`config.mk`:
```
export PLATFORM = ihp-sg13g2
export DESIGN_NAME = mem4x4_writer
export DESIGN_NICKNAME = d
export VERILOG_FILES = /design/src/rtl/mem4x4_writer.sv
export SDC_FILE = /design/constraint.sdc
export NUM_CORES = 1
export LEC_CHECK = 0
export ABC_AREA = 1
export BUFFER_PORTS_ARGS = -buffer_cell sg13g2_buf_2
export CORE_MARGIN = 30
export CORE_UTILIZATION = 60
export CTS_CLUSTER_SIZE = 7
export DETAILED_ROUTE_END_ITERATION = 8
export PLACE_DENSITY_LB_ADDON = 0.15
export SLEW_MARGIN = 20
export SYNTH_ARGS = -nofsm -noshare
export SYNTH_HDL_FRONTEND = slang
export SYNTH_SLANG_ARGS = --single-unit
```
`constraint.sdc`:
```
create_clock -name clk -period 1.7 [get_ports clk]
set_input_delay 0.34 -clock clk [delete_from_list [all_inputs] [get_ports clk]]
set_output_delay 0.34 -clock clk [all_outputs]
set_load 0.05 [all_outputs]
```
`src/rtl/mem4x4_writer.sv`:
```
// Programs a small RAM from a latched image, reads it back and checks it.
// Reports pass and the first mismatching address on a one-cycle done pulse.
module mem4x4_writer #(
  parameter int ADDR_W   = 2,
  parameter int DATA_W   = 4,
  parameter int READ_LAT = 1
) (
  input  logic                           clk,
  input  logic                           reset,
  input  logic                           start,
  input  logic [(2**ADDR_W)*DATA_W-1:0]  load_word,
  output logic                           busy,
  output logic                           done,
  output logic                           pass,
  output logic [ADDR_W-1:0]              err_addr,
  output logic                           we,
  output logic [ADDR_W-1:0]              waddr,
  output logic [DATA_W-1:0]              wdata,
  output logic                           en,
  output logic [ADDR_W-1:0]              addr,
  input  logic [DATA_W-1:0]              data
);

  localparam int DEPTH = 2**ADDR_W;
  localparam int CW    = (READ_LAT > 1) ? $clog2(READ_LAT) : 1;

  typedef enum logic [2:0] {
    IDLE, WRITE, READ, DRAIN, DONE
  } state_e;

  state_e state_q, state_d;

  logic [DEPTH-1:0][DATA_W-1:0] image_q, image_d;
  logic [ADDR_W-1:0] idx_q, idx_d;
  logic [CW-1:0]     drn_q, drn_d;
  logic              err_q, err_d;

  logic [READ_LAT-1:0]             pv_q, pv_d;
  logic [READ_LAT-1:0][ADDR_W-1:0] pa_q, pa_d;
  logic [READ_LAT-1:0][DATA_W-1:0] pe_q, pe_d;

  logic              busy_q, busy_d;
  logic              done_q, done_d;
  logic              pass_q, pass_d;
  logic [ADDR_W-1:0] err_addr_q, err_addr_d;
  logic              we_q, we_d;
  logic [ADDR_W-1:0] waddr_q, waddr_d;
  logic [DATA_W-1:0] wdata_q, wdata_d;
  logic              en_q, en_d;
  logic [ADDR_W-1:0] addr_q, addr_d;

  always_comb begin
    state_d    = state_q;
    image_d    = image_q;
    idx_d      = idx_q;
    drn_d      = drn_q;
    err_d      = err_q;
    busy_d     = busy_q;
    done_d     = 1'b0;
    pass_d     = pass_q;
    err_addr_d = err_addr_q;
    we_d       = we_q;
    waddr_d    = waddr_q;
    wdata_d    = wdata_q;
    en_d       = en_q;
    addr_d     = addr_q;

    // Each issued read travels with its address and expected word
    pv_d[0] = en_q;
    pa_d[0] = addr_q;
    pe_d[0] = image_q[addr_q];
    for (int i = 1; i < READ_LAT; i++) begin
      pv_d[i] = pv_q[i-1];
      pa_d[i] = pa_q[i-1];
      pe_d[i] = pe_q[i-1];
    end

    if (pv_q[READ_LAT-1] && !err_q &&
        data != pe_q[READ_LAT-1]) begin
      err_d      = 1'b1;
      err_addr_d = pa_q[READ_LAT-1];
    end

    unique case (state_q)
      IDLE: begin
        if (start) begin
          state_d    = WRITE;
          image_d    = load_word;
          err_d      = 1'b0;
          err_addr_d = '0;
          pass_d     = 1'b0;
          idx_d      = '0;
          busy_d     = 1'b1;
          we_d       = 1'b1;
          waddr_d    = '0;
          wdata_d    = load_word[DATA_W-1:0];
        end
      end
      WRITE: begin
        if (idx_q == ADDR_W'(DEPTH-1)) begin
          state_d = READ;
          idx_d   = '0;
          we_d    = 1'b0;
          en_d    = 1'b1;
          addr_d  = '0;
        end else begin
          idx_d   = idx_q + 1'b1;
          waddr_d = idx_q + 1'b1;
          wdata_d = image_q[idx_q + 1'b1];
        end
      end
      READ: begin
        if (idx_q == ADDR_W'(DEPTH-1)) begin
          state_d = DRAIN;
          idx_d   = '0;
          en_d    = 1'b0;
          drn_d   = '0;
        end else begin
          idx_d  = idx_q + 1'b1;
          addr_d = idx_q + 1'b1;
        end
      end
      DRAIN: begin
        if (drn_q == CW'(READ_LAT-1)) begin
          state_d = DONE;
          done_d  = 1'b1;
          busy_d  = 1'b0;
          pass_d  = ~err_d;
        end else begin
          drn_d = drn_q + 1'b1;
        end
      end
      DONE: begin
        state_d = IDLE;
      end
      default: begin
        state_d = IDLE;
      end
    endcase
  end

  always_ff @(posedge clk) begin
    if (reset) begin
      state_q    <= IDLE;
      image_q    <= '0;
      idx_q      <= '0;
      drn_q      <= '0;
      err_q      <= 1'b0;
      pv_q       <= '0;
      pa_q       <= '0;
      pe_q       <= '0;
      busy_q     <= 1'b0;
      done_q     <= 1'b0;
      pass_q     <= 1'b0;
      err_addr_q <= '0;
      we_q       <= 1'b0;
      waddr_q    <= '0;
      wdata_q    <= '0;
      en_q       <= 1'b0;
      addr_q     <= '0;
    end else begin
      state_q    <= state_d;
      image_q    <= image_d;
      idx_q      <= idx_d;
      drn_q      <= drn_d;
      err_q      <= err_d;
      pv_q       <= pv_d;
      pa_q       <= pa_d;
      pe_q       <= pe_d;
      busy_q     <= busy_d;
      done_q     <= done_d;
      pass_q     <= pass_d;
      err_addr_q <= err_addr_d;
      we_q       <= we_d;
      waddr_q    <= waddr_d;
      wdata_q    <= wdata_d;
      en_q       <= en_d;
      addr_q     <= addr_d;
    end
  end

  assign busy     = busy_q;
  assign done     = done_q;
  assign pass     = pass_q;
  assign err_addr = err_addr_q;
  assign we       = we_q;
  assign waddr    = waddr_q;
  assign wdata    = wdata_q;
  assign en       = en_q;
  assign addr     = addr_q;

endmodule

```
==> results of run 1 <==
[cells by family (layout without fill, tap and decap cells)]
| group | count (synthesis) | count (layout) | share of synthesized area [%] |
|---|---|---|---|
| AOI/OAI and AO/OA | 82 | 82 | 19.81 |
| and+or+nand+nor | 70 | 70 | 15.04 |
| DFF | 44 | 44 | 55.65 |
| buffers and inverters | 43 | 97 | 7.823 |
| xor gates and xnor gates | 4 | 4 | 1.499 |
| other | 1 | 44 | 0.1874 |
[cell usage in the layout (no fill, tap or decap), drive strengths merged]
cell type and count:
a21o 1, a22oi 8, nand3 5, nand2 25, o21ai 30, nand4 3
nor2b 4, a21oi 43, inv 38, tiehi 44, nor3 4, nand3b 2
buf 59, xor2 4, nand2b 3, dfrbpq 44, nor2 23, and2 1
[through the flow]
stage                     hold slack, ns  instances  util, %  power, W  worst slack (ns)
after floorplan                   0.2794        287        -  0.002423            0.7904
after global placement            0.2764        328    71.34  0.002609            0.5227
after global routing              0.2539        341    73.75  0.003171            0.4407
after CTS                         0.2674        341    73.75  0.003041            0.5170
final                             0.2728        341    73.75  0.003033            0.5095
after detailed placement          0.2810        328    71.34  0.002623            0.4757
[state kept, by name, indices dropped and copies added, names as in the netlist]
name / flops
state_q: 3
pe_q: 4
we: 1
busy: 1
image_q: 16
pv_q: 1
wdata: 4
err_q: 1
waddr: 2
pass: 1
en: 1
idx_q: 2
addr: 2
pa_q: 2
err_addr: 2
done: 1
[layout make-up]
class | count | share of cell area [%]
multi-input combinational | 156 | 30.18
inverter | 34 | 4.240
clock buffer | 9 | 2.800
clock inverter | 4 | 0.4667
tie | 44 | 6.846
timing repair buffer | 50 | 9.257
sequential | 44 | 46.21
[path summary, 6_finish.rpt]
kind,depth (start not counted),to,slack (ns)
max,7,image_q[15]$_SDFFE_PP0P_,0.51
min,3,image_q[14]$_SDFFE_PP0P_,0.27
max reg2reg,7,image_q[15]$_SDFFE_PP0P_,0.51
min reg2reg,1,pv_q$_SDFF_PP0_,0.30
[tightest hold or removal path, delay by kind of cell]
kind | cells | cell delay, ns
compound gates | 1 | 0.04
buf+inv | 2 | 0.09
[power by group through the flow]
stage          sequential (W)  clock [W]  combinational (W)
2_1_floorplan         0.00192          0           0.000505
3_3_place_gp          0.00183          0           0.000780
3_5_place_dp          0.00183          0           0.000791
4_1_cts               0.00182   0.000432           0.000794
5_1_grt               0.00183   0.000463           0.000878
6_report              0.00181   0.000422           0.000796
[metal layers]
metal	GRT usage (%)	share of wire (%)
Metal5	0	0
Metal4	0	1.1
Metal3	7.777	45
Metal2	12.33	54
==> metrics.txt, run 1 <==
# TYPE chip_impl_metric gauge
chip_impl_metric{name="fp.dieW",unit="um"} 140.4
chip_impl_metric{name="area_of_the_multi_input_gates",unit="um^2"} 1408
chip_impl_info{name="setup.worst_path.start",value="state_q[0]$_SDFFE_PP0P_"} 1
chip_impl_info{name="top_area_cells_in_the_synthesized_netlist",value="sg13g2_dfrbpq_1 56%, sg13g2_a21oi_1 9.8%, sg13g2_o21ai_1 7.0%"} 1
chip_impl_metric{name="cts_max_path_buffers",unit=""} 2
chip_impl_metric{name="core-area",unit="um^2"} 6325
chip_impl_info{name="cts_tree",value="done"} 1
chip_impl_info{name="synthMostInstantiatedCell",value="sg13g2_dfrbpq_1"} 1
chip_impl_metric{name="max_cap_viols",unit=""} 0
chip_impl_metric{name="final_period_minus_worst_setup_slack",unit="ns"} 1.190
chip_impl_metric{name="ir_worst_vdd",unit="mV"} 6.957
chip_impl_metric{name="nNetsFinal",unit=""} 362
chip_impl_metric{name="detailedPlacementHpwl",unit="mm"} 5.699
chip_impl_metric{name="fmaxAchievable",unit="MHz"} 840.0
chip_impl_metric{name="grt_pass1_wl",unit="mm"} 10.61
chip_impl_metric{name="detail_route.wl_per_cell",unit="um"} 20.27
chip_impl_metric{name="clock_skew",unit="ns"} 0.003355
chip_impl_info{name="primary_ff_master_synth",value="sg13g2_dfrbpq_1"} 1
chip_impl_metric{name="clkSlewWorstSetupHoldPaths",unit="ns"} 0.04
chip_impl_info{name="cp_top_family",value="buffers and inverters"} 1
chip_impl_info{name="post-synth-top-area-cell",value="sg13g2_dfrbpq_1"} 1
chip_impl_metric{name="arrival",unit="ns"} 1.29
chip_impl_metric{name="drt.antenna.violating_nets",unit=""} 0
chip_impl_metric{name="count_of_tritonroute_iterations_in_the_first_routing_pass",unit=""} 4
chip_impl_metric{name="synth-seq-area-share",unit="%"} 55.65
chip_impl_metric{name="num_antenna_cells",unit=""} 0
chip_impl_metric{name="layout_worst_path_cycle_share",unit="%"} 70.03
chip_impl_metric{name="netSwitchingFraction",unit="%"} 28.23
chip_impl_metric{name="htree_levels",unit=""} 3
chip_impl_info{name="cts-root-buf",value="sg13g2_buf_4"} 1
chip_impl_metric{name="drt_iter0_markers",unit=""} 58
chip_impl_info{name="worst_setup_path_start_kind",value="flop"} 1
chip_impl_metric{name="syn-mean-instance-area",unit="um^2"} 15.88
chip_impl_metric{name="ctsHoldBuffers",unit=""} 0
chip_impl_metric{name="timing.critical_path.required",unit="ns"} 1.80
chip_impl_metric{name="grt.total_usage",unit="%"} 4.900
chip_impl_metric{name="maximum_number_of_pins_on_one_net_before_global_route_repair",unit=""} 9
chip_impl_metric{name="tritoncts_buffers",unit=""} 9
chip_impl_metric{name="drt-metal2-wl",unit="mm"} 3.715
chip_impl_metric{name="synthToLayoutAreaGrowth",unit="%"} 20.42
chip_impl_metric{name="timing_hold_violations_final",unit=""} 0
chip_impl_metric{name="placement.io_buffers",unit=""} 37
chip_impl_metric{name="fanout_violations",unit=""} 0
chip_impl_metric{name="share_seq_of_total_power",unit="%"} 59.8
chip_impl_metric{name="setup_violations",unit=""} 0
chip_impl_metric{name="post_route_drc",unit=""} 0
chip_impl_metric{name="postSynthCellCount",unit=""} 244
chip_impl_metric{name="post_drt_via_cell_ratio",unit=""} 5.038
chip_impl_info{name="timing.critical_path.cells",value="nor2_2, nand2_2, nor2_2, buf_1, buf_1, o21ai_1, a21oi_1"} 1
chip_impl_metric{name="worstMarginPinSlew",unit="ns"} 0.2173
chip_impl_metric{name="leakage",unit="nW"} 123.5
chip_impl_metric{name="postLayoutCellArea",unit="um^2"} 4665
chip_impl_metric{name="yosys_register_bits",unit=""} 44
chip_impl_metric{name="dpl_cell_area",unit="um^2"} 4512
chip_impl_metric{name="powerDensity",unit="nW/um^2"} 650.1
chip_impl_metric{name="mappedNetlistArea",unit="um^2"} 3874
chip_impl_metric{name="antenna_violations_before_repair",unit=""} 0
chip_impl_metric{name="well_tap_count",unit=""} 0
chip_impl_info{name="hp-start",value="load_word[14]"} 1
chip_impl_info{name="cpMaxStageDelayCell",value="sg13g2_dfrbpq_1"} 1
chip_impl_info{name="worst_r2r_startpoint",value="state_q[0]$_SDFFE_PP0P_"} 1
chip_impl_metric{name="die_h",unit="um"} 140.4
chip_impl_metric{name="yosys.area.top_type_share",unit="%"} 55.65
chip_impl_metric{name="cts.sinks",unit=""} 44
chip_impl_metric{name="metal4RoutedLength",unit="um"} 75
chip_impl_info{name="status",value="finished, final reports clean"} 1
chip_impl_metric{name="postCtsResizedCells",unit=""} 0
chip_impl_metric{name="timing.critical_path.fanout_max",unit=""} 8
chip_impl_metric{name="ios",unit=""} 38
chip_impl_metric{name="drt_wl_total",unit="mm"} 6.913
chip_impl_metric{name="power.combinational.fraction",unit="%"} 26.2
chip_impl_metric{name="seq_area",unit="um^2"} 2156
chip_impl_metric{name="grt_pass1_vias",unit=""} 1718
chip_impl_info{name="endpoint_kind",value="flop"} 1
chip_impl_metric{name="place_congestion",unit=""} 0.4903
chip_impl_metric{name="die-area",unit="um^2"} 19700
chip_impl_metric{name="cts_setup_buffers",unit=""} 0
chip_impl_metric{name="synth-warning-count",unit=""} 1
chip_impl_metric{name="final_max_slew_viol_count",unit=""} 0
chip_impl_info{name="grt_setup_unrepaired",value="false"} 1
chip_impl_metric{name="relative_contribution_of_the_clock_network_to_total_power",unit="%"} 13.9
chip_impl_metric{name="fp-row-count",unit=""} 21
chip_impl_metric{name="timing.max_slew.rel_slack",unit="%"} 91.34
chip_impl_info{name="crit_type",value="reg -> reg"} 1
chip_impl_info{name="post_synth_most_frequent_cells",value="44 x sg13g2_dfrbpq_1, 42 x sg13g2_a21oi_1, 30 x sg13g2_o21ai_1"} 1
chip_impl_metric{name="setup_tns",unit="ns"} 0
chip_impl_metric{name="metal3_wirelength",unit="mm"} 3.122
chip_impl_metric{name="layout-drive-gt1-share",unit="%"} 17.30
chip_impl_metric{name="fillerInstances",unit=""} 311
chip_impl_metric{name="start_util",unit="%"} 61.24
chip_impl_metric{name="worst_path_largest_cell_delay",unit="ns"} 0.20
chip_impl_metric{name="clk_latency",unit="ns"} 0.23
chip_impl_metric{name="detailroute.via_count",unit=""} 1718
chip_impl_metric{name="grt_overflow",unit=""} 0
chip_impl_metric{name="net-switching-power",unit="W"} 0.0008561
chip_impl_metric{name="synthDistinctLibCells",unit=""} 26
chip_impl_info{name="min_path_type",value="in -> reg"} 1
chip_impl_metric{name="cp_num_buf_inv",unit=""} 2
chip_impl_metric{name="cellInternalPower",unit="W"} 0.002177
No activity file was read; power rests on OpenSTA's default activity.
==> run 2, diff against run 1 <==
--- a/config.mk
+++ b/config.mk
@@ -8,7 +8,7 @@
 export ABC_AREA = 1
 export BUFFER_PORTS_ARGS = -buffer_cell sg13g2_buf_2
 export CORE_MARGIN = 30
-export CORE_UTILIZATION = 60
+export CORE_UTILIZATION = 56
 export CTS_CLUSTER_SIZE = 7
 export DETAILED_ROUTE_END_ITERATION = 8
 export PLACE_DENSITY_LB_ADDON = 0.15
==> constraint.sdc (replaced) <==
create_clock -name clk -period 1.1 [get_ports clk]
set_input_delay 0.22 -clock clk [delete_from_list [all_inputs] [get_ports clk]]
set_output_delay 0.22 -clock clk [all_outputs]
set_load 0.05 [all_outputs]
==> run 2 against run 1 <==
  * Setup slack worse by 0.44 ns
  * Sequential share of layout area down 1.0 points
  * Clock skew up 0.0011 ns
  * Wire length up 4.7%
  * Power up 59%
  * Non-clock buffer count up 10
  * Fmax up 15%
  * Flip-flop and latch count unchanged
  * Sequential power up 55%
  * Combinational power up 71%
  * Global-route usage about the same
  * Critical endpoint is now image_q[6]$_SDFFE_PP0P_
  * Highest routed layer unchanged
==> metrics.txt, run 2 (synthesis gave the netlist of run 1 again) <==
# TYPE chip_impl_metric gauge
chip_impl_metric{name="tritoncts_buffers",unit=""} 9
chip_impl_metric{name="number_of_standard_cells_in_the_final_layout_excluding_fillers",unit=""} 351
chip_impl_metric{name="timing_hold_violations_final",unit=""} 0
chip_impl_metric{name="timing.critical_path.fanout_max",unit=""} 8
chip_impl_metric{name="worstMarginPinSlew",unit="ns"} 0.2390
chip_impl_metric{name="count_of_tritonroute_iterations_in_the_first_routing_pass",unit=""} 4
chip_impl_metric{name="clock_skew",unit="ns"} 0.004424
chip_impl_metric{name="fp-row-count",unit=""} 21
chip_impl_metric{name="fp.dieW",unit="um"} 143.2
chip_impl_metric{name="drt-metal2-wl",unit="mm"} 3.741
chip_impl_metric{name="clk_latency",unit="ns"} 0.22
chip_impl_info{name="min_path_type",value="in -> reg"} 1
chip_impl_metric{name="grt_overflow",unit=""} 0
chip_impl_metric{name="grt_pass1_wl",unit="mm"} 11.06
chip_impl_metric{name="cts_max_path_buffers",unit=""} 2
chip_impl_metric{name="worst_path_largest_cell_delay",unit="ns"} 0.20
chip_impl_metric{name="final_period_minus_worst_setup_slack",unit="ns"} 1.031
chip_impl_info{name="path_common_cell",value="sg13g2_nor2_2"} 1
chip_impl_metric{name="maximum_number_of_pins_on_one_net_before_global_route_repair",unit=""} 9
chip_impl_info{name="crit_type",value="reg -> reg"} 1
chip_impl_metric{name="place_congestion",unit=""} 0.4981
chip_impl_metric{name="cts.sinks",unit=""} 44
chip_impl_metric{name="fanout_violations",unit=""} 0
chip_impl_metric{name="leakage",unit="nW"} 126.7
chip_impl_info{name="cpMaxStageDelayCell",value="sg13g2_dfrbpq_1"} 1
chip_impl_metric{name="die_h",unit="um"} 143.2
chip_impl_metric{name="antenna_violations_before_repair",unit=""} 0
chip_impl_metric{name="detailroute.via_count",unit=""} 1858
chip_impl_metric{name="die-area",unit="um^2"} 20500
chip_impl_metric{name="detailedPlacementHpwl",unit="mm"} 5.941
chip_impl_metric{name="ctsHoldBuffers",unit=""} 0
chip_impl_metric{name="postCtsResizedCells",unit=""} 0
chip_impl_metric{name="final_max_slew_viol_count",unit=""} 0
chip_impl_metric{name="drt.antenna.violating_nets",unit=""} 0
chip_impl_info{name="largest-register",value="image_q"} 1
chip_impl_info{name="cts-root-buf",value="sg13g2_buf_4"} 1
chip_impl_metric{name="fmaxAchievable",unit="MHz"} 970.0
chip_impl_metric{name="detailedPlace.worstSlack",unit="ns"} 0.06875
chip_impl_metric{name="core-area",unit="um^2"} 6554
chip_impl_metric{name="nNetsFinal",unit=""} 372
chip_impl_metric{name="timing.critical_path.required",unit="ns"} 1.20
chip_impl_info{name="most_frequent_cells_in_the_layout",value="44 x sg13g2_dfrbpq_1, 44 x sg13g2_tiehi, 42 x sg13g2_a21oi_1"} 1
chip_impl_metric{name="drt_wl_total",unit="mm"} 7.241
chip_impl_metric{name="final_core_util",unit="%"} 72.81
chip_impl_metric{name="metal4RoutedLength",unit="um"} 233
chip_impl_metric{name="grt.total_usage",unit="%"} 4.900
chip_impl_metric{name="largest_reg_flops",unit=""} 16
chip_impl_metric{name="holdWs",unit="ns"} 0.1572
chip_impl_metric{name="powerDensity",unit="nW/um^2"} 1008
chip_impl_metric{name="setup_violations",unit=""} 0
chip_impl_metric{name="ir_worst_vdd",unit="mV"} 9.300
chip_impl_metric{name="post_drt_via_cell_ratio",unit=""} 5.293
chip_impl_metric{name="detail_route.wl_per_cell",unit="um"} 20.63
chip_impl_metric{name="timing.max_slew.rel_slack",unit="%"} 90.47
chip_impl_metric{name="fin_ws",unit="ns"} 0.06903
chip_impl_metric{name="max_cap_viols",unit=""} 0
chip_impl_info{name="status",value="finished, final reports clean"} 1
chip_impl_metric{name="ios",unit=""} 38
chip_impl_metric{name="num_antenna_cells",unit=""} 0
chip_impl_metric{name="place_inst",unit=""} 332
chip_impl_metric{name="layout-drive-gt1-share",unit="%"} 17.66
chip_impl_metric{name="clkSlewWorstSetupHoldPaths",unit="ns"} 0.04
chip_impl_metric{name="well_tap_count",unit=""} 0
chip_impl_metric{name="synthToLayoutAreaGrowth",unit="%"} 23.18
chip_impl_info{name="timing.critical_path.cells",value="nor2_2, nand2_2, nor2_2, inv_2, buf_2, o21ai_1, a21oi_1"} 1
chip_impl_metric{name="drt_iter0_markers",unit=""} 127
chip_impl_metric{name="grt_pass1_vias",unit=""} 1863
chip_impl_metric{name="metal3_wirelength",unit="mm"} 3.267
chip_impl_info{name="worst_setup_path_start_kind",value="flop"} 1
chip_impl_info{name="grt_setup_unrepaired",value="true"} 1
chip_impl_metric{name="arrival",unit="ns"} 1.14
chip_impl_metric{name="placement.io_buffers",unit=""} 37
chip_impl_metric{name="htree_levels",unit=""} 3
chip_impl_metric{name="layout_worst_path_cycle_share",unit="%"} 93.72
chip_impl_metric{name="post_route_drc",unit=""} 0
chip_impl_metric{name="start_util",unit="%"} 59.11
chip_impl_info{name="endpoint_kind",value="flop"} 1
chip_impl_info{name="cts_tree",value="done"} 1
==> run 2: changes by cell type in the layout (fill, tap and decap cells not counted) <==
cell / delta
sg13g2_buf_1: +7
sg13g2_buf_2: +1
sg13g2_buf_8: +2
==> run 2: layer usage <==
layer	GRT usage, %	part of all wire (%)	vias to the layer above
Metal5	0	0	-
Metal4	0	3.2	0
Metal3	7.991	45	50
Metal2	12.04	52	796
Metal1	-	-	1012
==> run 2: critical path, delay by kind of cell (launching register included) <==
| family | cells | cell delay [ns] |
|---|---|---|
| AOI/OAI and AO/OA | 2 | 0.14 |
| buffers and inverters | 2 | 0.23 |
| DFF | 1 | 0.20 |
| and+or+nand+nor | 3 | 0.33 |
==> run 2: what timing repair did <==
item / in CTS / in global routing
endpoints found under the hold margin: 0 / 0
endpoints found under the setup margin: 0 / 15
setup buffers: 0 / 6
==> run 2: through the flow <==
stage	instance area, um^2	total power, W	setup TNS, ns
6_report	4772	0.004811	0
3_5_place_dp	4560	0.004109	0
2_1_floorplan	4186	0.003744	0
5_1_grt	4772	0.005034	-0.1307
4_1_cts	4712	0.004752	0
3_3_place_gp	4560	0.004088	0
==> run 2: final timing paths <==
| path | slack [ns] | from | end | depth (start not counted) |
|---|---|---|---|---|
| worst max register to register | 0.07 | state_q[0]$_SDFFE_PP0P_ | image_q[6]$_SDFFE_PP0P_ | 7 |
| worst max-delay path | 0.07 | state_q[0]$_SDFFE_PP0P_ | image_q[6]$_SDFFE_PP0P_ | 7 |
| worst min register to register | 0.29 | en$_SDFFE_PP0P_ | pv_q$_SDFF_PP0_ | 1 |
| worst min-delay path | 0.16 | load_word[12] | image_q[12]$_SDFFE_PP0P_ | 3 |
==> run 2: cell type report <==
cell class              count  area (um^2)
flip-flops and latches     44         2156
fillers                   344         1782
multi-input cells         156         1408
repair buffers             60        538.9
tie cells                  44        319.3
inverters                  34        197.8
clock buffers               9        130.6
clock inverters             4        21.77
==> run 2: where the power goes <==
group | switching (W) | total (W) | internal (W)
sequential | 0.000140 | 0.00280 | 0.00266
combinational | 0.000868 | 0.00136 | 0.000494
clock | 0.000337 | 0.000649 | 0.000311
==> run 3, diff against run 2 <==
--- a/config.mk
+++ b/config.mk
@@ -6,7 +6,7 @@
 export NUM_CORES = 1
 export LEC_CHECK = 0
 export ABC_AREA = 1
-export BUFFER_PORTS_ARGS = -buffer_cell sg13g2_buf_2
+export BUFFER_PORTS_ARGS = -buffer_cell sg13g2_buf_4
 export CORE_MARGIN = 30
 export CORE_UTILIZATION = 56
 export CTS_CLUSTER_SIZE = 7
==> run 3 against run 2 <==
  * Clock power is 2% higher
  * Sequential power barely moved
  * Clock skew hardly changed
  * Via count fell by 1.8%
  * Register-to-register slack better by 0.02 ns
  * Cell count down 0.57%
  * Critical path type unchanged
  * Critical endpoint is now wdata[1]$_SDFFE_PP0P_
==> metrics.txt, run 3 (synthesis gave the netlist of run 1 again) <==
# TYPE chip_impl_metric gauge
chip_impl_metric{name="grt_pass1_vias",unit=""} 1828
chip_impl_info{name="hold_end",value="pv_q$_SDFF_PP0_"} 1
chip_impl_metric{name="fmaxAchievable",unit="MHz"} 990.4
chip_impl_metric{name="setup_tns",unit="ns"} 0
chip_impl_metric{name="ios",unit=""} 38
chip_impl_metric{name="fp-row-count",unit=""} 21
chip_impl_metric{name="num_antenna_cells",unit=""} 0
chip_impl_metric{name="postCtsResizedCells",unit=""} 0
chip_impl_metric{name="timing.critical_path.required",unit="ns"} 1.20
chip_impl_metric{name="timing_hold_violations_final",unit=""} 0
chip_impl_metric{name="grt.total_usage",unit="%"} 5.207
chip_impl_metric{name="timing.critical_path.fanout_max",unit=""} 7
chip_impl_metric{name="worstMarginPinSlew",unit="ns"} 0.2273
chip_impl_metric{name="final_period_minus_worst_setup_slack",unit="ns"} 1.010
chip_impl_metric{name="detail_route.wl_per_cell",unit="um"} 21.40
chip_impl_metric{name="largest_reg_flops",unit=""} 16
chip_impl_info{name="min_path_type",value="in -> reg"} 1
chip_impl_info{name="largest-register",value="image_q"} 1
chip_impl_info{name="cts_tree",value="done"} 1
chip_impl_metric{name="final_max_slew_viol_count",unit=""} 0
chip_impl_info{name="most_frequent_standard_cell_in_the_layout_excluding_fill_and_tap_cells",value="sg13g2_buf_4"} 1
chip_impl_info{name="most_frequent_cells_in_the_layout",value="47 x sg13g2_buf_4, 44 x sg13g2_dfrbpq_1, 44 x sg13g2_tiehi"} 1
chip_impl_metric{name="synthToLayoutAreaGrowth",unit="%"} 27.73
chip_impl_metric{name="cts_max_path_buffers",unit=""} 2
chip_impl_metric{name="grt_overflow",unit=""} 0
chip_impl_info{name="worst_setup_path_start_kind",value="flop"} 1
chip_impl_metric{name="final_core_util",unit="%"} 75.50
chip_impl_metric{name="hold-path-cell-count",unit=""} 2
chip_impl_metric{name="place_congestion",unit=""} 0.4990
chip_impl_info{name="endpoint_kind",value="flop"} 1
chip_impl_metric{name="detailroute.via_count",unit=""} 1825
chip_impl_metric{name="antenna_violations_before_repair",unit=""} 0
chip_impl_metric{name="maximum_number_of_pins_on_one_net_before_global_route_repair",unit=""} 9
chip_impl_metric{name="detailedPlacementHpwl",unit="mm"} 6.117
chip_impl_metric{name="arrival",unit="ns"} 1.11
chip_impl_metric{name="post_drt_via_cell_ratio",unit=""} 5.229
chip_impl_info{name="cts-root-buf",value="sg13g2_buf_4"} 1
chip_impl_info{name="crit_type",value="reg -> reg"} 1
chip_impl_info{name="grt_setup_unrepaired",value="false"} 1
chip_impl_metric{name="fanout_violations",unit=""} 0
chip_impl_metric{name="clock_skew",unit="ns"} 0.004285
chip_impl_metric{name="ctsHoldBuffers",unit=""} 0
chip_impl_metric{name="well_tap_count",unit=""} 0
chip_impl_metric{name="placement.io_buffers",unit=""} 37
chip_impl_info{name="status",value="finished, final reports clean"} 1
chip_impl_metric{name="setup_violations",unit=""} 0
chip_impl_info{name="hp-start",value="reset"} 1
chip_impl_metric{name="leakage",unit="nW"} 125.8
chip_impl_metric{name="layout-drive-gt1-share",unit="%"} 17.48
chip_impl_metric{name="start_util",unit="%"} 59.11
chip_impl_metric{name="drt.antenna.violating_nets",unit=""} 0
chip_impl_metric{name="worst_r2r_path_depth",unit=""} 7
chip_impl_metric{name="fp.dieW",unit="um"} 143.2
chip_impl_metric{name="layout_worst_path_cycle_share",unit="%"} 91.79
chip_impl_metric{name="ir_worst_vdd",unit="mV"} 6.951
chip_impl_metric{name="htree_levels",unit=""} 3
chip_impl_metric{name="max_cap_viols",unit=""} 0
chip_impl_metric{name="clk_latency",unit="ns"} 0.23
chip_impl_metric{name="drt_iter0_markers",unit=""} 114
chip_impl_metric{name="core-area",unit="um^2"} 6554
chip_impl_metric{name="clkSlewWorstSetupHoldPaths",unit="ns"} 0.05
chip_impl_metric{name="post_route_drc",unit=""} 0
chip_impl_metric{name="cts.sinks",unit=""} 44
chip_impl_metric{name="timing.max_slew.rel_slack",unit="%"} 90.93
chip_impl_metric{name="die_h",unit="um"} 143.2
chip_impl_metric{name="count_of_tritonroute_iterations_in_the_first_routing_pass",unit=""} 4
chip_impl_metric{name="tritoncts_buffers",unit=""} 9
chip_impl_info{name="worstReg2RegEnd",value="wdata[1]$_SDFFE_PP0P_"} 1
chip_impl_info{name="worst_r2r_startpoint",value="idx_q[0]$_SDFFE_PP0P_"} 1
chip_impl_metric{name="grt_pass1_wl",unit="mm"} 11.50
chip_impl_metric{name="die-area",unit="um^2"} 20500
chip_impl_metric{name="rrSetupSlack",unit="ns"} 0.09
chip_impl_metric{name="nNetsFinal",unit=""} 370
chip_impl_metric{name="powerDensity",unit="nW/um^2"} 979.1
chip_impl_metric{name="drt_wl_total",unit="mm"} 7.468
## run 3: cell types whose count changed in the layout (fill, tap and decap cells not counted)
cell,change
sg13g2_buf_2,-38
sg13g2_buf_1,-1
sg13g2_buf_8,-1
sg13g2_buf_4,+38
## run 3: how the worst max path moves through the flow
stage                                 start                     to  slack (ns)  depth (start not counted)
floorplan              addr[0]$_SDFFE_PP0P_     pe_q[2]$_SDFF_PP0_        0.19                          5
global placement    state_q[1]$_SDFFE_PP0P_   addr[0]$_SDFFE_PP0P_         0.1                          7
detailed placement  state_q[1]$_SDFFE_PP0P_   addr[0]$_SDFFE_PP0P_         0.1                          7
CTS                 state_q[1]$_SDFFE_PP0P_   addr[0]$_SDFFE_PP0P_        0.07                          7
global route        state_q[1]$_SDFFE_PP0P_  wdata[2]$_SDFFE_PP0P_      0.0008                          7
finish                idx_q[0]$_SDFFE_PP0P_  wdata[1]$_SDFFE_PP0P_        0.09                          7
## run 3: per-stage QoR
step / worst slack, ns / instances / hold WS (ns) / cell area [um^2] / power [W]
after CTS: 0.07297 / 345 / 0.1227 / 4919 / 0.004831
after detailed placement: 0.09756 / 332 / 0.2830 / 4766 / 0.004172
final: 0.09033 / 349 / 0.1359 / 4948 / 0.004844
after floorplan: 0.1904 / 287 / 0.2794 / 4186 / 0.003744
after global routing: 0.0008286 / 349 / 0.1129 / 4948 / 0.005084
after global placement: 0.09661 / 332 / 0.2830 / 4766 / 0.004140
## run 3: per-layer routing
| layer | wire length (um) | track usage (%) | up-vias |
|---|---|---|---|
| Metal5 | 10 | 0 | - |
| Metal4 | 166 | 0 | 4 |
| Metal3 | 3311 | 8.079 | 49 |
| Metal2 | 3980 | 13.32 | 757 |
| Metal1 | - | - | 1015 |
## run 3: cell type report
cell class	count	area [um^2]
multi-input combinational	156	1408
timing repair buffer	58	714.9
clock buffer	9	130.6
tie	44	319.3
inverter	34	197.8
fill	311	1606
sequential	44	2156
clock inverter	4	21.77
## run 3: power breakdown
part           internal [W]  switching [W]
clock              0.000311       0.000349
combinational      0.000509       0.000867
sequential          0.00266       0.000149
## run 3: timing repair
item	CTS	global route
endpoints found under the hold margin	0	0
setup buffers	0	4
setup endpoints to repair	0	1
## run 3: worst max-delay path, cell delays in order (launching register included)
cell and delay [ns]:
sg13g2_dfrbpq_1 0.24, sg13g2_nand2_1 0.12, sg13g2_inv_2 0.05, sg13g2_nor2_2 0.05
sg13g2_nor2_2 0.14, sg13g2_buf_1 0.14, sg13g2_nand2_1 0.07, sg13g2_a21oi_2 0.07
